Note: the PDK is modified. The flow below ran on IHP SG13G2 with a modified .lib file, in which the cells' delays, pin capacitances and power were randomly rescaled. The results are therefore not those of the original IHP SG13G2. The other PDK files (.lef, .gds, wire RC) are unchanged.

**src/rtl/cpu_pkg.sv**
```systemverilog
// Shared CPU definitions: fetch address window, the instruction loaded for
// bubbles and faults, and the fetch-unit state encoding.
package cpu_pkg;

    localparam logic [31:0] RESET_PC   = 32'h0000_3000;
    localparam logic [31:0] IMEM_LIMIT = 32'h0000_6FFF;
    localparam logic [31:0] NOP_INSTR  = 32'h0000_0000;

    typedef enum logic [1:0] {
        ST_IDLE,
        ST_WAIT,
        ST_FULL,
        ST_ERR
    } fetch_state_e;

    // A fetch address is illegal when misaligned or outside [lo, hi].
    function automatic logic pc_illegal(input logic [31:0] pc,
                                        input logic [31:0] lo,
                                        input logic [31:0] hi);
        return (pc[1:0] != 2'b00) || (pc < lo) || (pc > hi);
    endfunction

endpackage

```
**src/rtl/if_fetch_unit_if.sv**
```systemverilog
// Instruction-memory request/response bundle between the fetch unit (master)
// and the instruction memory (slave).
interface if_fetch_unit_if;

    logic        imem_req;
    logic [31:0] imem_addr;
    logic        imem_ack;
    logic [31:0] imem_rdata;

    modport master (
        output imem_req,
        output imem_addr,
        input  imem_ack,
        input  imem_rdata
    );

    modport slave (
        input  imem_req,
        input  imem_addr,
        output imem_ack,
        output imem_rdata
    );

endinterface

```
**src/rtl/if_id_reg.sv**
```systemverilog
// IF/ID pipeline register: loads a fetched word or a bubble when enabled,
// otherwise holds its contents.
module if_id_reg
    import cpu_pkg::*;
(
    input  logic        clk,
    input  logic        rst_n,
    input  logic        en_i,
    input  logic        bubble_i,
    input  logic [31:0] instr_i,
    input  logic [31:0] pc_i,
    input  logic        adel_i,
    output logic [31:0] instr_o,
    output logic [31:0] pc_o,
    output logic        valid_o,
    output logic        adel_o
);

    always_ff @(posedge clk or negedge rst_n) begin
        if (!rst_n) begin
            instr_o <= NOP_INSTR;
            pc_o    <= '0;
            valid_o <= 1'b0;
            adel_o  <= 1'b0;
        end else if (en_i) begin
            if (bubble_i) begin
                instr_o <= NOP_INSTR;
                pc_o    <= '0;
                valid_o <= 1'b0;
                adel_o  <= 1'b0;
            end else begin
                instr_o <= instr_i;
                pc_o    <= pc_i;
                valid_o <= 1'b1;
                adel_o  <= adel_i;
            end
        end
    end

endmodule

```
**src/rtl/if_fetch_unit.sv**
```systemverilog
// Instruction fetch stage: PC sequencing, memory handshake, one-entry skid
// buffer for stalls, pending-redirect latch, and the IF/ID register.
//
//   state | meaning
//   IDLE  | first cycle after reset, no request
//   WAIT  | request outstanding at pc_f
//   FULL  | fetched word parked in skid buffer while D is stalled
//   ERR   | pc_f illegal; D receives fault markers until redirected
module if_fetch_unit
    import cpu_pkg::*;
#(
    parameter logic [31:0] RESET_PC   = cpu_pkg::RESET_PC,
    parameter logic [31:0] IMEM_LIMIT = cpu_pkg::IMEM_LIMIT
) (
    input  logic            clk,
    input  logic            reset,
    input  logic [31:0]     npc_in,
    input  logic            npc_sel,
    input  logic            stall_d,
    if_fetch_unit_if.master imem,
    output logic [31:0]     pc_f,
    output logic [31:0]     instr_d,
    output logic [31:0]     pc_d,
    output logic            valid_d,
    output logic            adel_d
);

    fetch_state_e state_q, state_d;
    logic [31:0]  pc_f_q, pc_f_d;
    logic         tgt_pend_q, tgt_pend_d;
    logic [31:0]  tgt_q, tgt_d;
    logic [31:0]  skid_q, skid_d;

    logic         req_c;
    logic         d_en, d_bubble, d_adel;
    logic [31:0]  d_instr, d_pc;

    logic         redir;
    logic [31:0]  npc;

    // A redirect only counts when D holds a real, advancing instruction.
    assign redir = npc_sel & valid_d & ~stall_d;
    assign npc   = redir      ? npc_in :
                   tgt_pend_q ? tgt_q  : pc_f_q + 32'd4;

    always_ff @(posedge clk or negedge reset) begin
        if (!reset) begin
            state_q    <= ST_IDLE;
            pc_f_q     <= RESET_PC;
            tgt_pend_q <= 1'b0;
            tgt_q      <= '0;
            skid_q     <= '0;
        end else begin
            state_q    <= state_d;
            pc_f_q     <= pc_f_d;
            tgt_pend_q <= tgt_pend_d;
            tgt_q      <= tgt_d;
            skid_q     <= skid_d;
        end
    end

    always_comb begin
        state_d    = state_q;
        pc_f_d     = pc_f_q;
        tgt_pend_d = tgt_pend_q;
        tgt_d      = tgt_q;
        skid_d     = skid_q;
        req_c      = 1'b0;
        d_en       = 1'b0;
        d_bubble   = 1'b0;
        d_instr    = imem.imem_rdata;
        d_pc       = pc_f_q;
        d_adel     = 1'b0;

        unique case (state_q)
            ST_IDLE: begin
                state_d = pc_illegal(pc_f_q, RESET_PC, IMEM_LIMIT) ? ST_ERR : ST_WAIT;
            end
            ST_WAIT: begin
                req_c = 1'b1;
                if (imem.imem_ack) begin
                    if (!stall_d) begin
                        d_en       = 1'b1;
                        pc_f_d     = npc;
                        tgt_pend_d = 1'b0;
                        state_d    = pc_illegal(npc, RESET_PC, IMEM_LIMIT) ? ST_ERR : ST_WAIT;
                    end else begin
                        skid_d  = imem.imem_rdata;
                        state_d = ST_FULL;
                    end
                end else if (!stall_d) begin
                    d_en     = 1'b1;
                    d_bubble = 1'b1;
                    if (redir) begin
                        tgt_pend_d = 1'b1;
                        tgt_d      = npc_in;
                    end
                end
            end
            ST_FULL: begin
                // pc_f was not advanced on capture, so it is the skid word's PC.
                if (!stall_d) begin
                    d_en       = 1'b1;
                    d_instr    = skid_q;
                    pc_f_d     = npc;
                    tgt_pend_d = 1'b0;
                    state_d    = pc_illegal(npc, RESET_PC, IMEM_LIMIT) ? ST_ERR : ST_WAIT;
                end
            end
            ST_ERR: begin
                if (!stall_d) begin
                    d_en    = 1'b1;
                    d_instr = NOP_INSTR;
                    d_adel  = 1'b1;
                    if (redir) begin
                        pc_f_d     = npc_in;
                        tgt_pend_d = 1'b0;
                        state_d    = pc_illegal(npc_in, RESET_PC, IMEM_LIMIT) ? ST_ERR : ST_WAIT;
                    end
                end
            end
            default: state_d = ST_IDLE;
        endcase
    end

    assign imem.imem_req  = req_c;
    assign imem.imem_addr = pc_f_q;
    assign pc_f           = pc_f_q;

    if_id_reg u_if_id_reg (
        .clk      (clk),
        .rst_n    (reset),
        .en_i     (d_en),
        .bubble_i (d_bubble),
        .instr_i  (d_instr),
        .pc_i     (d_pc),
        .adel_i   (d_adel),
        .instr_o  (instr_d),
        .pc_o     (pc_d),
        .valid_o  (valid_d),
        .adel_o   (adel_d)
    );

endmodule
```
**src/flat_wrapper.sv**
```systemverilog
// flat-port wrapper written by rule: the top's interface ports become plain ports
module if_fetch_unit_flat import cpu_pkg::*;
#(
    parameter logic [31:0] RESET_PC   = cpu_pkg::RESET_PC,
    parameter logic [31:0] IMEM_LIMIT = cpu_pkg::IMEM_LIMIT
)
  (clk, reset, npc_in, npc_sel, stall_d, pc_f, instr_d, pc_d, valid_d, adel_d, imem_imem_req, imem_imem_addr, imem_imem_ack, imem_imem_rdata);
  if_fetch_unit_if imem_i ();
  input  logic clk;
  input  logic reset;
  input  logic [31:0] npc_in;
  input  logic npc_sel;
  input  logic stall_d;
  output logic [31:0] pc_f;
  output logic [31:0] instr_d;
  output logic [31:0] pc_d;
  output logic valid_d;
  output logic adel_d;
  output wire logic [$bits(imem_i.imem_req)-1:0] imem_imem_req;
  output wire logic [$bits(imem_i.imem_addr)-1:0] imem_imem_addr;
  input wire logic [$bits(imem_i.imem_ack)-1:0] imem_imem_ack;
  input wire logic [$bits(imem_i.imem_rdata)-1:0] imem_imem_rdata;
  assign imem_imem_req = imem_i.imem_req;
  assign imem_imem_addr = imem_i.imem_addr;
  assign imem_i.imem_ack = imem_imem_ack;
  assign imem_i.imem_rdata = imem_imem_rdata;
  if_fetch_unit #(.RESET_PC(RESET_PC), .IMEM_LIMIT(IMEM_LIMIT)) u_core (.clk(clk), .reset(reset), .npc_in(npc_in), .npc_sel(npc_sel), .stall_d(stall_d), .imem(imem_i), .pc_f(pc_f), .instr_d(instr_d), .pc_d(pc_d), .valid_d(valid_d), .adel_d(adel_d));
endmodule
```
**config.mk**
```make
export PLATFORM = ihp-sg13g2
export DESIGN_NAME = if_fetch_unit_flat
export DESIGN_NICKNAME = d
export VERILOG_FILES = /design/src/rtl/cpu_pkg.sv /design/src/rtl/if_fetch_unit_if.sv /design/src/rtl/if_id_reg.sv /design/src/rtl/if_fetch_unit.sv /design/src/flat_wrapper.sv
export SDC_FILE = /design/constraint.sdc
export NUM_CORES = 1
export LEC_CHECK = 0
export BUFFER_PORTS_ARGS = -buffer_cell sg13g2_buf_4
export CORE_MARGIN = 20
export CORE_UTILIZATION = 59
export CTS_CLUSTER_DIAMETER = 100
export DETAILED_ROUTE_END_ITERATION = 10
export LIB_FILES = /design/modified/sg13g2_stdcell_typ_1p20V_25C.lib
export PLACE_DENSITY = 0.87
export SYNTH_ARGS = -nofsm -noshare
export SYNTH_HDL_FRONTEND = slang
export SYNTH_SLANG_ARGS = --single-unit
```
**constraint.sdc**
```tcl
create_clock -name clk -period 3.6 [get_ports clk]
set_clock_uncertainty 0.1 [all_clocks]
set_input_delay 0.18 -clock clk [delete_from_list [all_inputs] [get_ports clk]]
set_output_delay 0.18 -clock clk [all_outputs]
set_load 0.005 [all_outputs]
```
**ihp-sg13g2_excerpts/config.mk**
```make
# Some lines of ihp-sg13g2/config.mk
# The design's config.mk overrides what is set with ?=.
export DONT_USE_CELLS += \
sg13g2_lgcp_1 \
sg13g2_sighold \
sg13g2_slgcp_1 \
sg13g2_dfrbp_2
export IO_PLACER_V ?= Metal2
export IO_PLACER_H ?= Metal3
export MIN_ROUTING_LAYER    ?= Metal2
export MAX_ROUTING_LAYER    ?= Metal5
```
**ihp-sg13g2_excerpts/tech.lef**
```lef
# Some lines of ihp-sg13g2/lef/sg13g2_tech.lef
LAYER Metal2
  TYPE ROUTING ;
  DIRECTION VERTICAL ;
  PITCH 0.48 ;
  WIDTH 0.20 ;
END Metal2
LAYER Metal3
  TYPE ROUTING ;
  DIRECTION HORIZONTAL ;
  PITCH 0.42 ;
  WIDTH 0.20 ;
END Metal3
LAYER Metal4
  TYPE ROUTING ;
  DIRECTION VERTICAL ;
  PITCH 0.48 ;
  WIDTH 0.20 ;
END Metal4
LAYER Metal5
  TYPE ROUTING ;
  DIRECTION HORIZONTAL ;
  PITCH 0.42 ;
  WIDTH 0.20 ;
END Metal5
# Some lines of ihp-sg13g2/lef/sg13g2_stdcell.lef
SITE CoreSite
  CLASS CORE ;
  SIZE 0.48 BY 3.78 ;
END CoreSite
```
**ihp-sg13g2_excerpts/setRC.tcl**
```tcl
# Some lines of ihp-sg13g2/setRC.tcl
# Resistance in kohm and capacitance in pF, per um of wire. Final timing uses extracted values instead.
set_layer_rc -layer Metal2 -resistance 2.53519E-03 -capacitance 1.69121E-04
set_layer_rc -layer Metal3 -resistance 1.54329E-03 -capacitance 1.82832E-04
set_layer_rc -layer Metal4 -resistance 6.31424E-04 -capacitance 1.66454E-04
set_layer_rc -layer Metal5 -resistance 6.84051E-04 -capacitance 8.57431E-05
set_wire_rc -signal -resistance 2.07259E-03 -capacitance 1.73072E-04
set_wire_rc -clock -resistance 2.48603E-03 -capacitance 1.44812E-04
```
**ihp-sg13g2_excerpts/modified/cells.lib**
```liberty
/* modified .lib: these are not the original PDK's values */
/* Excerpt of the modified library that the flow read. Cells: for some kinds of gate, the type with
   the most total area after synthesis (run 1). It also covers part of the worst setup path after
   layout (run 1). Delay tables are given for some arcs of that path, cut to the rows and columns
   near its slews and loads. Of an arc's conditions, only those that set its delay on the path are
   kept. The other tables are samples, cut to their first index points. Everything else is left out.
   */
/* /design/modified/sg13g2_stdcell_typ_1p20V_25C.lib (modified) */
library (sg13g2_stdcell_typ_1p20V_25C) {
  delay_model : table_lookup;
  capacitive_load_unit (1,pf);
  leakage_power_unit : "1pW";
  time_unit : "1ns";
  voltage_unit : "1V";
  nom_voltage : 1.2;
  power_lut_template (POWER_7x7ds1) {
    variable_1 : input_transition_time;
    variable_2 : total_output_net_capacitance;
  }
  lu_table_template (TIMING_DELAY_7x7ds1) {
    variable_1 : input_net_transition;
    variable_2 : total_output_net_capacitance;
  }
  power_lut_template (passive_POWER_7x1ds1) {
    variable_1 : input_transition_time;
  }
  cell (sg13g2_a21oi_1) {
    area : 9.072;
    pin (Y) {
      direction : "output";
      function : "!((A1*A2)+B1)";
      max_capacitance : 0.3;
      timing () {
        related_pin : "A2";
        timing_sense : negative_unate;
        timing_type : combinational;
        cell_fall (TIMING_DELAY_7x7ds1) {
          index_1 ("0.0186, 0.0966, 0.174");
          index_2 ("0.001, 0.0234, 0.039");
          values ( \
            "0.0424146, 0.134096, 0.196185", \
            "0.0703494, 0.170316, 0.23292", \
            "0.0887122, 0.201685, 0.26681" \
          );
        }
      }
    }
    pin (A1) {
      direction : "input";
      capacitance : 0.00427977;
    }
    pin (A2) {
      direction : "input";
      capacitance : 0.00433028;
    }
    pin (B1) {
      direction : "input";
      capacitance : 0.00408717;
    }
  }
  cell (sg13g2_a22oi_1) {
    area : 10.8486;
    cell_leakage_power : 147.197;
    pin (Y) {
      direction : "output";
      function : "!((A1*A2)+(B1*B2))";
      max_capacitance : 0.3;
      internal_power () {
        related_pin : "B2";
        rise_power (POWER_7x7ds1) {
          index_1 ("0.0186, 0.0966");
          index_2 ("0.001, 0.0234, 0.039");
          values ( \
            "0.00332402, 0.0036379, 0.00362275", \
            "0.00298387, 0.00334745, 0.00342506" \
          );
        }
      }
    }
    pin (A1) {
      direction : "input";
      capacitance : 0.00440713;
    }
    pin (A2) {
      direction : "input";
      capacitance : 0.00439588;
    }
    pin (B1) {
      direction : "input";
      capacitance : 0.00431378;
    }
    pin (B2) {
      direction : "input";
      capacitance : 0.00428185;
    }
  }
  cell (sg13g2_and2_1) {
    area : 9.072;
    cell_leakage_power : 85.3182;
    pin (X) {
      direction : "output";
      function : "(A*B)";
      max_capacitance : 0.3;
    }
    pin (A) {
      direction : "input";
      capacitance : 0.00256799;
    }
    pin (B) {
      direction : "input";
      capacitance : 0.00256148;
    }
  }
  cell (sg13g2_and4_1) {
    area : 14.5152;
    pin (X) {
      direction : "output";
      function : "(A*B*C*D)";
      max_capacitance : 0.3;
      timing () {
        related_pin : "B";
        timing_sense : positive_unate;
        timing_type : combinational;
        cell_rise (TIMING_DELAY_7x7ds1) {
          index_1 ("0.174, 0.3294, 0.6408");
          index_2 ("0.001, 0.0234");
          values ( \
            "0.158893, 0.233658", \
            "0.191037, 0.268398", \
            "0.238331, 0.320936" \
          );
        }
      }
    }
    pin (A) {
      direction : "input";
      capacitance : 0.00239347;
    }
    pin (B) {
      direction : "input";
      capacitance : 0.00252075;
    }
    pin (C) {
      direction : "input";
      capacitance : 0.0025161;
    }
    pin (D) {
      direction : "input";
      capacitance : 0.00252414;
    }
  }
  cell (sg13g2_buf_1) {
    area : 7.2576;
    cell_leakage_power : 67.2934;
    pin (X) {
      direction : "output";
      function : "A";
      max_capacitance : 0.3;
      timing () {
        related_pin : "A";
        timing_sense : positive_unate;
        timing_type : combinational;
        cell_fall (TIMING_DELAY_7x7ds1) {
          index_1 ("0.3294, 0.6408, 1.263");
          index_2 ("0.001, 0.0234");
          values ( \
            "0.177852, 0.260749", \
            "0.226018, 0.317944", \
            "0.284489, 0.392495" \
          );
        }
      }
    }
    pin (A) {
      direction : "input";
      capacitance : 0.00239919;
    }
  }
  cell (sg13g2_dfrbpq_1) {
    area : 48.9888;
    cell_leakage_power : 372.677;
    pin (Q) {
      direction : "output";
      function : "IQ";
      max_capacitance : 0.3;
      timing () {
        related_pin : "CLK";
        timing_sense : non_unate;
        timing_type : rising_edge;
        cell_rise (TIMING_DELAY_7x7ds1) {
          index_1 ("0.0186, 0.0966, 0.174");
          index_2 ("0.0234, 0.039, 0.0648");
          values ( \
            "0.250358, 0.299305, 0.380518", \
            "0.293463, 0.342541, 0.42335", \
            "0.322332, 0.371398, 0.452194" \
          );
        }
      }
    }
    pin (CLK) {
      direction : "input";
      capacitance : 0.0034344;
      internal_power () {
        rise_power (passive_POWER_7x1ds1) {
          index_1 ("0.0186, 0.0966, 0.174");
          values ( \
            "0.0134771, 0.0130058, 0.013038" \
          );
        }
      }
    }
    pin (D) {
      direction : "input";
      capacitance : 0.00176033;
    }
    pin (RESET_B) {
      direction : "input";
      capacitance : 0.00630746;
    }
    ff (IQ,IQN) {
      clear : "RESET_B'";
      clocked_on : "CLK";
      next_state : "D";
    }
  }
  cell (sg13g2_inv_1) {
    area : 5.4432;
    cell_leakage_power : 34.6518;
    pin (Y) {
      direction : "output";
      function : "!(A)";
      max_capacitance : 0.3;
      timing () {
        related_pin : "A";
        timing_sense : negative_unate;
        timing_type : combinational;
        cell_rise (TIMING_DELAY_7x7ds1) {
          index_1 ("0.0186, 0.0966, 0.174");
          index_2 ("0.001, 0.0234");
          values ( \
            "0.0318753, 0.13159", \
            "0.0617418, 0.197437", \
            "0.0766619, 0.249597" \
          );
        }
      }
    }
    pin (A) {
      direction : "input";
      capacitance : 0.00418648;
    }
  }
  cell (sg13g2_mux2_1) {
    area : 18.144;
    cell_leakage_power : 206.925;
    pin (X) {
      direction : "output";
      function : "(!S*A0)+(S*A1)";
      max_capacitance : 0.3;
      timing () {
        related_pin : "A0";
        timing_sense : positive_unate;
        timing_type : combinational;
        cell_rise (TIMING_DELAY_7x7ds1) {
          index_1 ("0.0186, 0.0966, 0.174");
          index_2 ("0.001, 0.0234");
          values ( \
            "0.080873, 0.153164", \
            "0.117227, 0.189858", \
            "0.141965, 0.215511" \
          );
        }
      }
      internal_power () {
        related_pin : "S";
        rise_power (POWER_7x7ds1) {
          index_1 ("0.0186, 0.0966, 0.174");
          index_2 ("0.001, 0.0234, 0.039");
          values ( \
            "0.0115275, 0.0120109, 0.0120458", \
            "0.0114115, 0.0118703, 0.0119445", \
            "0.0113719, 0.0117408, 0.011819" \
          );
        }
      }
    }
    pin (A0) {
      direction : "input";
      capacitance : 0.00272494;
    }
    pin (A1) {
      direction : "input";
      capacitance : 0.00282692;
    }
    pin (S) {
      direction : "input";
      capacitance : 0.0049493;
    }
  }
  cell (sg13g2_nand2_1) {
    area : 7.2576;
    cell_leakage_power : 79.6207;
    pin (Y) {
      direction : "output";
      function : "!(A*B)";
      max_capacitance : 0.3;
    }
    pin (A) {
      direction : "input";
      capacitance : 0.00328996;
    }
    pin (B) {
      direction : "input";
      capacitance : 0.00339506;
    }
  }
  cell (sg13g2_nand3_1) {
    area : 9.072;
    pin (Y) {
      direction : "output";
      function : "!(A*B*C)";
      max_capacitance : 0.3;
      timing () {
        related_pin : "A";
        timing_sense : negative_unate;
        timing_type : combinational;
        cell_fall (TIMING_DELAY_7x7ds1) {
          index_1 ("0.0966, 0.174");
          index_2 ("0.001, 0.0234");
          values ( \
            "0.104825, 0.327792", \
            "0.129306, 0.381017" \
          );
        }
      }
    }
    pin (A) {
      direction : "input";
      capacitance : 0.00328294;
    }
    pin (B) {
      direction : "input";
      capacitance : 0.00343082;
    }
    pin (C) {
      direction : "input";
      capacitance : 0.00339625;
    }
  }
  cell (sg13g2_nor4_1) {
    area : 10.8864;
    cell_leakage_power : 54.869;
    pin (Y) {
      direction : "output";
      function : "!(A+B+C+D)";
      max_capacitance : 0.3;
    }
    pin (A) {
      direction : "input";
      capacitance : 0.00325556;
    }
    pin (B) {
      direction : "input";
      capacitance : 0.00327327;
    }
    pin (C) {
      direction : "input";
      capacitance : 0.00323984;
    }
    pin (D) {
      direction : "input";
      capacitance : 0.00308752;
    }
  }
  cell (sg13g2_nor4_2) {
    area : 21.7728;
    pin (Y) {
      direction : "output";
      function : "!(A+B+C+D)";
      max_capacitance : 0.6;
      timing () {
        related_pin : "C";
        timing_sense : negative_unate;
        timing_type : combinational;
        cell_rise (TIMING_DELAY_7x7ds1) {
          index_1 ("0.174, 0.3294");
          index_2 ("0.001, 0.0468");
          values ( \
            "0.129769, 0.412748", \
            "0.152368, 0.46147" \
          );
        }
      }
    }
    pin (A) {
      direction : "input";
      capacitance : 0.00627718;
    }
    pin (B) {
      direction : "input";
      capacitance : 0.0062317;
    }
    pin (C) {
      direction : "input";
      capacitance : 0.00618255;
    }
    pin (D) {
      direction : "input";
      capacitance : 0.00603203;
    }
  }
  cell (sg13g2_o21ai_1) {
    area : 9.072;
    cell_leakage_power : 87.3816;
    pin (Y) {
      direction : "output";
      function : "!((A1+A2)*B1)";
      max_capacitance : 0.3;
      timing () {
        related_pin : "B1";
        timing_sense : negative_unate;
        timing_type : combinational;
        when : "(!A1 * A2)";
        cell_fall (TIMING_DELAY_7x7ds1) {
          index_1 ("0.0966, 0.174");
          index_2 ("0.001, 0.0234");
          values ( \
            "0.0559374, 0.179746", \
            "0.0679686, 0.216537" \
          );
        }
      }
    }
    pin (A1) {
      direction : "input";
      capacitance : 0.00364127;
    }
    pin (A2) {
      direction : "input";
      capacitance : 0.00360785;
    }
    pin (B1) {
      direction : "input";
      capacitance : 0.0034664;
    }
  }
  cell (sg13g2_or2_1) {
    area : 9.072;
    cell_leakage_power : 114.895;
    pin (X) {
      direction : "output";
      function : "(A+B)";
      max_capacitance : 0.3;
      timing () {
        related_pin : "A";
        timing_sense : positive_unate;
        timing_type : combinational;
        cell_rise (TIMING_DELAY_7x7ds1) {
          index_1 ("0.0186, 0.0966");
          index_2 ("0.001, 0.0234");
          values ( \
            "0.0546757, 0.118671", \
            "0.0907245, 0.155227" \
          );
        }
      }
    }
    pin (A) {
      direction : "input";
      capacitance : 0.00259219;
    }
    pin (B) {
      direction : "input";
      capacitance : 0.00241198;
    }
  }
  cell (sg13g2_xnor2_1) {
    area : 14.5152;
    cell_leakage_power : 173.343;
    pin (Y) {
      direction : "output";
      function : "!(A^B)";
      max_capacitance : 0.3;
      timing () {
        related_pin : "A";
        timing_sense : non_unate;
        timing_type : combinational;
        cell_rise (TIMING_DELAY_7x7ds1) {
          index_1 ("0.0186, 0.0966");
          index_2 ("0.001, 0.0234");
          values ( \
            "0.0478686, 0.164045", \
            "0.0721053, 0.192353" \
          );
        }
      }
    }
    pin (A) {
      direction : "input";
      capacitance : 0.00702724;
    }
    pin (B) {
      direction : "input";
      capacitance : 0.00636039;
    }
  }
}
```
Results with the modified .lib:
Use of the excerpt's cells after synthesis (run 1)
- instances and area (cell type ; count ; area (um2)):
    dfrbpq_1 ; 165 ; 8083.2
    mux2_1 ; 69 ; 1251.9
    a22oi_1 ; 82 ; 889.6
    o21ai_1 ; 96 ; 870.9
    nand2_1 ; 97 ; 704.0
    buf_1 ; 80 ; 580.6
    inv_1 ; 45 ; 244.9
    xnor2_1 ; 14 ; 203.2
    a21oi_1 ; 19 ; 172.4
    nor4_1 ; 15 ; 163.3
    nand3_1 ; 15 ; 136.1
    and2_1 ; 11 ; 99.8
    and4_1 ; 6 ; 87.1
    nor4_2 ; 3 ; 65.3
    or2_1 ; 5 ; 45.4
    other types (16) ; 129 ; 1518.7
    total ; 851 ; 15116.3

Cell delays on the worst setup path of the routed design (run 1)
Loads are pin plus wire capacitance. Wire resistance can move a delay away from a plain table lookup.
- kind: reg-to-reg
- launch clock arrival: 0.5345 ns
- arcs (cell type ; timing arc ; transitions ; input wire delay (ns) ; input slew (ns) ; fanout ; load (pF) ; arc delay (ns)):
    dfrbpq_1 ; CLK to Q ; rise to rise ; 0.0000 ; 0.0407 ; 8 ; 0.0454 ; 0.3312
    and4_1 ; B to X ; rise to rise ; 0.0008 ; 0.2135 ; 2 ; 0.0183 ; 0.2252
    nand4_1 ; C to Y ; rise to fall ; 0.0004 ; 0.0876 ; 8 ; 0.0475 ; 0.7135
    buf_1 ; A to X ; fall to fall ; 0.0008 ; 0.8114 ; 2 ; 0.0086 ; 0.2748
    o21ai_1 ; A1 to Y ; fall to rise ; 0.0000 ; 0.0752 ; 1 ; 0.0048 ; 0.1251
    nand3_1 ; A to Y ; rise to fall ; 0.0001 ; 0.1060 ; 2 ; 0.0125 ; 0.2242
    nor4_2 ; C to Y ; fall to rise ; 0.0001 ; 0.1990 ; 1 ; 0.0086 ; 0.1810
    o21ai_1 ; B1 to Y ; rise to fall ; 0.0002 ; 0.1468 ; 1 ; 0.0069 ; 0.1003
    o21ai_1 ; A1 to Y ; fall to rise ; 0.0001 ; 0.0766 ; 1 ; 0.0078 ; 0.1489
    a21oi_1 ; A2 to Y ; rise to fall ; 0.0001 ; 0.1361 ; 1 ; 0.0027 ; 0.0879
- arrival: 2.9492 ns
- data required time: 3.9051 ns
- path slack: 0.9559 ns

Results with the modified .lib:
==> results by group, run 1 <==
Power
  • Logic pwr share: 0.113
  • Net Switching: around 1100 µW
  • Pint: 5380 µW
  • Clk pwr share: 0.388
  • Sw Ratio: 0.168
  • Peak VDD IR: 5.45 mV
  • Flop pwr share: 0.499
  • Pleak: 0.394 µW
  • Cell Pwr Density: 316 nW/µm²
  • Final Power: 6460 µW

Critical path
  • Worst setup EP type: register
  • Reg2reg setup slack: 0.96 ns
  • CP max stage cell: nand4_1
  • R2R cell count: 9
  • RR Endpoint: u_core.state_q[1]
  • CP most frequent cell: o21ai_1
  • Critical path type: register to register
  • Worst Setup Start Kind: register
  • Worst EP arrival: 2.95 ns
  • Required time of the critical path: between 3 and 4 ns
  • Crit path largest cell delay: slightly above 0.7 ns
  • Maximum fanout along the worst path: 8
  • CP Cell Sequence: and4_1 > nand4_1 > buf_1 > o21ai_1 > nand3_1 > nor4_2 > o21ai_1 > o21ai_1 > a21oi_1
  • Worst r2r src: u_core.imem.imem_addr[9]

STA
  • Final Cycle Share: 0.734
  • Final Hold Viols: 0
  • RSZ-0062 raised after global routing: no
  • Worst Max-Slew Pin Slew: roughly 0.8 ns
  • Minimum clock period: around 2.6 ns
  • Max-fanout violation count: 1
  • Fmax: 378 MHz
  • Fin Setup TNS: 0 ns
  • Final setup fails: 0
  • Slew Viols, Final: 0
  • Max-slew headroom: 0.676

Clock network
  • Clock Latency Late Sink: approximately 0.54 ns
  • Longest Clk Path Bufs: 3
  • Htree depth: 5
  • CTS Sinks: around 170
  • Clock Pin Slew Worst Setup and Hold Paths: about 0.050 ns
  • CTS root buffer: buf_8
  • Setup repair bufs after CTS: 0
  • CTS tree: done
  • Inserted Clock Buffers: 49

Yosys
  • Post-synthesis cell area: 15100 µm²
  • Ys Warns: 1
  • Synth cell types: 31
  • #FFs+latches synth: 165
  • Register area share after synthesis: 0.535
  • Mean post-synth cell area: around 18 µm²
  • Cells after synthesis: between 800 and 900
  • Syn Nets: 920

Floorplan
  • I/O pin count: 200
  • Die footprint: 40000 µm²
  • Cell Rows: 41
  • Tap cell count: 0
  • Chip height: 200 µm
  • Die X: about 200 µm
  • Initial core utilization: 0.610
  • Core area: 24800 µm²

GRT
  • Number of global-route vias before repair: approximately 7.7k
  • Largest net degree at the start of global routing: 17
  • First-pass GRT wire length: ~57000 µm
  • Initial antenna violation count: 0
  • Overflow after GRT: 0
  • All-Layer GR Usage: 0.126

Placed design
  • Dpl cell area: 17800 µm²
  • DP HPWL: roughly 27000 µm
  • Placer congestion estimate: 0.558
  • Buffers added on ports: 199

Hold path
  • Hold Crit Start: npc_sel
  • Tightest Hold Check Type: input pin to register
  • Hold Path Depth: 6
  • Hold endpoint: u_core.tgt_pend_q

Status
  • Failing checks: fanout limit
  • Status: complete, but fails checks

Route
  • Residual DRC: 0
  • Wire length on Metal2: 20400 µm
  • WL Metal3: 15500 µm
  • DRT antenna net count: 0
  • Vias per cell: 6.67
  • Initial DRC count: around 640
  • Initial DRT Pass Iterations: 6
  • Metal4 wire len: 2330 µm
  • Detailed-route via count: 7802
  • Routed WL: 38200 µm
  • Routed len/inst: 32.7 µm

Layout
  • Reg area: 8080 µm²
  • Fraction of layout cells with a size suffix above 1: 0.221
  • Diode count: 0
  • Multi-input gate area: 5700 µm²
  • Final Net Count: 1236
  • Design area: 20400 µm²
  • Fillers: 862
  • Area Overhead vs Synth: 35.1%

Run
  • Max Cap Viol: 0
[worst max-delay path: cells and delay by family (launching register included)]
family          cells  cell delay (ns)
flops               1             0.33
buf+inv             1             0.27
compound gates      4             0.47
simple gates        4             1.34
[timing repair]
item,CTS,global route
hold buffers,67,0
endpoints found under the setup margin,0,0
resized for setup,0,0
endpoints found under the hold margin,132,0
[layout make-up]
| cell class | instances | area share |
|---|---|---|
| clock buffer | 54 | 0.0772 |
| inverter | 45 | 0.0120 |
| multi-input combinational | 525 | 0.279 |
| sequential | 165 | 0.396 |
| timing repair buffer | 381 | 0.236 |
[routing by layer]
| metal | up-vias | share of wire | track usage |
|---|---|---|---|
| Metal1 | 3724 | - | - |
| Metal4 | 2 | 0.061 | 0.00424 |
| Metal3 | 383 | 0.41 | 0.178 |
| Metal2 | 3693 | 0.53 | 0.340 |
| Metal5 | - | 0.00013 | 0 |
[kinds of logic (layout without fill, tap and decap cells)]
kind of cell / count (synthesis) / after routing / synth area share
flops: 165 / 165 / 0.535
simple gates: 214 / 214 / 0.125
xor+xnor: 25 / 25 / 0.0240
compound gates: 217 / 217 / 0.146
buf+inv: 161 / 480 / 0.0881
mux: 69 / 69 / 0.0828
[through the flow]
stage	cells	setup WS [ns]	hold slack (ns)	util
finish	1170	0.956	0.110	0.825
floorplan	851	1.59	0.190	-
CTS	1170	1.03	0.101	0.825
detailed placement	1049	1.02	0.246	0.717
global placement	1049	1.15	0.240	0.717
global route	1170	0.780	0.137	0.825
[worst max path at each step]
stage / depth (start not counted) / slack [ns] / from / end
6_report: 9 / 0.96 / u_core.imem.imem_addr[9] / u_core.state_q[1]
5_1_grt: 9 / 0.78 / u_core.imem.imem_addr[9] / u_core.state_q[1]
3_5_place_dp: 9 / 1.02 / u_core.imem.imem_addr[10] / u_core.state_q[1]
4_1_cts: 9 / 1.03 / u_core.imem.imem_addr[10] / u_core.state_q[1]
2_1_floorplan: 10 / 1.59 / u_core.imem.imem_addr[10] / u_core.state_q[1]
3_3_place_gp: 9 / 1.15 / u_core.imem.imem_addr[10] / u_core.state_q[1]
[power by group through the flow]
stage                     sequential (µW)  clock, µW  combinational [µW]
final                                3220       2510                 728
after detailed placement             3260          0                 655
after global routing                 3230       2590                 775
after floorplan                      3230          0                 333
after CTS                            3220       2500                 720
after global placement               3250          0                 643
[registers in the layout (all words and copies together), names as in the netlist]
name and cells:
u_core.tgt_pend_q 1, u_core.state_q 2, u_core.u_if_id_reg.pc_o 32, u_core.tgt_q 32, u_core.u_if_id_reg.instr_o 32, u_core.u_if_id_reg.valid_o 1, u_core.u_if_id_reg.adel_o 1, u_core.imem.imem_addr 32
u_core.skid_q 32
[synthesized netlist by cell type, drive strengths merged]
library cell,number,share of area
nor2b,10,0.0060
nor3,12,0.0072
buf,116,0.072
or4,1,0.00096
nand4,13,0.0094
dfrbpq,165,0.53
a21oi,19,0.011
mux2,69,0.083
nand2b,5,0.0030
inv,45,0.016
and2,11,0.0066
nand3b,1,0.00084
nor4,18,0.015
a22oi,82,0.059
and4,6,0.0058
xor2,11,0.011
or3,1,0.00084
nor2,16,0.0079
nand2,97,0.047
a21o,12,0.010
a221oi,8,0.0077
nand3,15,0.0090
or2,5,0.0030
o21ai,96,0.058
xnor2,14,0.013
and3,3,0.0025
[cell usage in the layout, fill, tap and decap left out, types with 3 or more instances in the layout]
cell type        n
a221oi_1         8
nor4_1          15
mux2_1          69
nor3_1          12
nor4_2           3
nand2_1         97
nand4_1         13
buf_8           33
and3_1           3
nor2_1          15
xor2_1          11
buf_1          114
nand3_1         15
dlygate4sd3_1   67
inv_1           45
and4_1           6
nor2b_1         10
xnor2_1         14
nand2b_1         5
dfrbpq_1       165
a21o_1          12
or2_1            5
o21ai_1         96
buf_16          16
and2_1          11
a22oi_1         82
a21oi_1         19
buf_4          204
Power figures use the tool's default switching activity.
==> run 2, diff against run 1 <==
- ABC_AREA: unset -> 1
- CORE_UTILIZATION: 59 -> 55
- PLACE_DENSITY: 0.87 -> 0.82
- clock period: 3.6 -> 2.5 ns (I/O delays scaled with it)
Results with the modified .lib:
==> run 2 against run 1 <==
Against the previous run:
- the flow finishes with violations (fanout limit, setup timing)
- maximum frequency fell by 5.3%
- synthesized area rose by 1.6%
- first-iteration DRC count rose by 3.4%
- cell area rose by 6.1%
- synthesized cell count rose by 20%
- wire length rose by 8.1%
- power rose by 140%
- die area rose by 7.1%
- combinational power rose to 6.9 times the previous value
- utilization fell by 2.4 points
- largest power group unchanged
- highest routed layer unchanged
==> results by group, run 2 <==
Yosys
  • #FFs+latches synth: 165 (unchanged)
  • Primary FF master, synth: dfrbpq_1
  • Yosys top cell area share: 0.526 (-0.00826)
  • Synth area leaders: dfrbpq_1 (53%), o21ai_1 (8.4%), a21oi_1 (6.6%)
  • Syn Nets: 1087 (+18%)
  • Post-synthesis cell area: 15400 µm² (+1.6%)
  • Synth area leader: dfrbpq_1
  • Cells after synthesis: 1018 (+20%)
  • Synth top cells by count: dfrbpq_1 (165), o21ai_1 (143), nand2_1 (136)
  • Dominant cell by count in the synthesized netlist: dfrbpq_1
  • Ys Warns: 1 (unchanged)
  • Synth cell types: 32 (+3.2%)
  • Register area share after synthesis: 0.526 (-0.00826)
  • Mean post-synth cell area: 15.1 µm² (-15%)

STA
  • Final hold slack: 0.237 ns (+0.128 ns)
  • RSZ-0062 raised after global routing: yes
  • Final setup fails: 10 (+10)
  • Worst Max-Slew Pin Slew: 0.696 ns (-0.115 ns)
  • Fmax: 358 MHz (-5.3%)
  • Slew Viols, Final: 0 (unchanged)
  • Post-route setup slack: -0.293 ns (-1.25 ns)
  • Max-fanout violation count: 1 (unchanged)
  • Minimum clock period: 2.79 ns (+0.149 ns)
  • Final Hold Viols: 0 (unchanged)
  • Fin Setup TNS: -1.76 ns (-1.76 ns)
  • Final Cycle Share: 1.12 (+0.383)
  • Max-slew headroom: 0.722 (+0.0458)

Layout
  • Commonest non-fill, non-tap cell in the layout: buf_4
  • Area Overhead vs Synth: 41.2%
  • Final Net Count: 1495 (+21%)
  • Design area: 21700 µm² (+6.1%)
  • Diode count: 0 (unchanged)
  • Fraction of layout cells with a size suffix above 1: 0.221 (+0.000466)
  • Commonest non-fill, non-tap cells in the layout: buf_4 (207), buf_1 (166), dfrbpq_1 (161), o21ai_1 (143), nand2_1 (132)

Route
  • Residual DRC: 0 (unchanged)
  • Wire length on Metal2: 21200 µm (+3.9%)
  • Routed len/inst: 28.9 µm (-12%)
  • Routed WL: 41400 µm (+8.1%)
  • DRT antenna net count: 0 (unchanged)
  • Metal4 wire len: 2590 µm (+11%)
  • Initial DRC count: 664 (+3.4%)
  • Initial DRT Pass Iterations: 5 (-1)
  • Detailed-route via count: 8900 (+14%)
  • Vias per cell: 6.22 (-6.7%)
  • WL Metal3: 17500 µm (+13%)

Clock network
  • CTS root buffer: buf_8
  • Inserted Clock Buffers: 49 (unchanged)
  • Clock Latency Late Sink: 0.54 ns (about the same)
  • Htree depth: 5 (unchanged)
  • CTS Sinks: 165 (unchanged)
  • CTS tree: done
  • Longest Clk Path Bufs: 3 (unchanged)
  • Clock Pin Slew Worst Setup and Hold Paths: 0.04 ns (about the same)

Placed design
  • Placer congestion estimate: 0.561 (+0.54%)
  • DP HPWL: 28800 µm (+4.8%)
  • Buffers added on ports: 199 (unchanged)
  • Dpl cell area: 18800 µm² (+6.1%)

Power
  • Pleak: 0.468 µW (+19%)
  • Cell Pwr Density: 712 nW/µm² (+130%)
  • Final Power: 15400 µW (+140%)
  • Peak VDD IR: 9.88 mV (+81%)

GRT
  • Initial antenna violation count: 0 (unchanged)
  • First-pass GRT wire length: 61800 µm (+7.7%)
  • Overflow after GRT: 0 (unchanged)
  • Largest net degree at the start of global routing: 17 (unchanged)
  • All-Layer GR Usage: 0.126 (+0.000584)
  • Number of global-route vias before repair: 8702 (+13%)

Critical path
  • R2R cell count: 19 (+10)
  • Worst EP arrival: 3.11 ns (+0.16 ns)
  • Critical path type: register to register
  • Worst r2r src: u_core.imem.imem_addr[2]
  • Maximum fanout along the worst path: 3 (-5)
  • Reg2reg setup slack: -0.29 ns (-1.25 ns)
  • RR Endpoint: u_core.state_q[1]
  • Worst Setup Start Kind: register
  • Worst setup EP type: register
  • Required time of the critical path: 2.81 ns (-1.10 ns)

Status
  • Failing checks: fanout limit, setup timing
  • Status: complete, but fails checks

Floorplan
  • Cell Rows: 43 (+4.9%)
  • Die X: 207 µm (+3.5%)
  • Initial core utilization: 0.567 (-0.0432)
  • Core area: 27100 µm² (+9.3%)
  • Die footprint: 42900 µm² (+7.1%)
  • I/O pin count: 200 (unchanged)
  • Chip height: 207 µm (+3.5%)
  • Tap cell count: 0 (unchanged)

Hold path
  • Hold endpoint: u_core.tgt_q[5]
  • Hold Crit Start: npc_in[5]
  • Hold Path Depth: 4 (-2)
  • Tightest Hold Check Type: input pin to register

Run
  • Max Cap Viol: 0 (unchanged)
==> run 2: final cells by class <==
| cell class | count | area [µm²] |
|---|---|---|
| repair buffers | 451 | 5420 |
| clock buffers | 55 | 1580 |
| inverters | 99 | 544 |
| flip-flops and latches | 165 | 8090 |
| multi-input cells | 660 | 6040 |
| fillers | 1001 | 5390 |
==> run 2: metrics by stage <==
step                      cells  setup slack [ns]   util
after detailed placement   1296           -0.0993  0.696
after global routing       1430            -0.507  0.801
after CTS                  1426           -0.0952  0.798
final                      1430            -0.293  0.801
after floorplan            1018            -0.259      -
after global placement     1295          -0.00693  0.696
==> run 2: worst max path at each step <==
| stage | from | end | slack, ns | cells past startpoint |
|---|---|---|---|---|
| floorplan | u_core.imem.imem_addr[2] | u_core.state_q[1] | -0.26 | 18 |
| global placement | u_core.imem.imem_addr[6] | u_core.state_q[1] | -0.007 | 18 |
| detailed placement | u_core.imem.imem_addr[6] | u_core.state_q[1] | -0.1 | 16 |
| CTS | u_core.imem.imem_addr[2] | u_core.state_q[1] | -0.1 | 18 |
| global route | u_core.imem.imem_addr[2] | u_core.state_q[1] | -0.51 | 19 |
| finish | u_core.imem.imem_addr[2] | u_core.state_q[1] | -0.29 | 19 |
==> run 2: cell families after synthesis <==
logic type                synth area share
buffers and inverters               0.0839
muxes                               0.0130
DFF                                  0.526
and+or+nand+nor                      0.171
AOI/OAI and AO/OA                    0.190
xor gates and xnor gates            0.0161
==> run 2: repair_timing <==
item                                    4_1_cts  5_1_grt
endpoints found under the setup margin        5       20
setup buffers                                 6        5
hold buffers                                 69        0
gates resized for setup                       3       10
endpoints found under the hold margin       136        0
pin swaps                                     4        3
==> run 2: report_power, final <==
| group | total (µW) | switching (µW) | internal (µW) |
|---|---|---|---|
| logic | 5050 | 2420 | 2640 |
| registers | 6800 | 557 | 6240 |
| clock network | 3590 | 970 | 2620 |
==> run 2: metal layers <==
layer | global-route usage | up-vias | part of all wire
Metal2 | 0.328 | 4146 | 0.51
Metal4 | 0.00722 | 3 | 0.063
Metal3 | 0.187 | 432 | 0.42
Metal5 | 0 | - | 0.00053
Metal1 | - | 4319 | -
==> run 2: critical path, cell delays in order, from the launching register on <==
cell and delay, ns:
dfrbpq_2 0.22, nand2_2 0.11, nor4_2 0.14, nand2_2 0.15, nor4_2 0.16, nand2_2 0.14
nor4_2 0.17, nand2_2 0.15, buf_1 0.16, nor3_2 0.19, nand2_2 0.18, nor3_2 0.13
xnor2_1 0.08, nor2_1 0.09, nor2_2 0.05, nor2_1 0.07, nand2_1 0.10, nor2_1 0.09
a21oi_1 0.08, or2_1 0.11
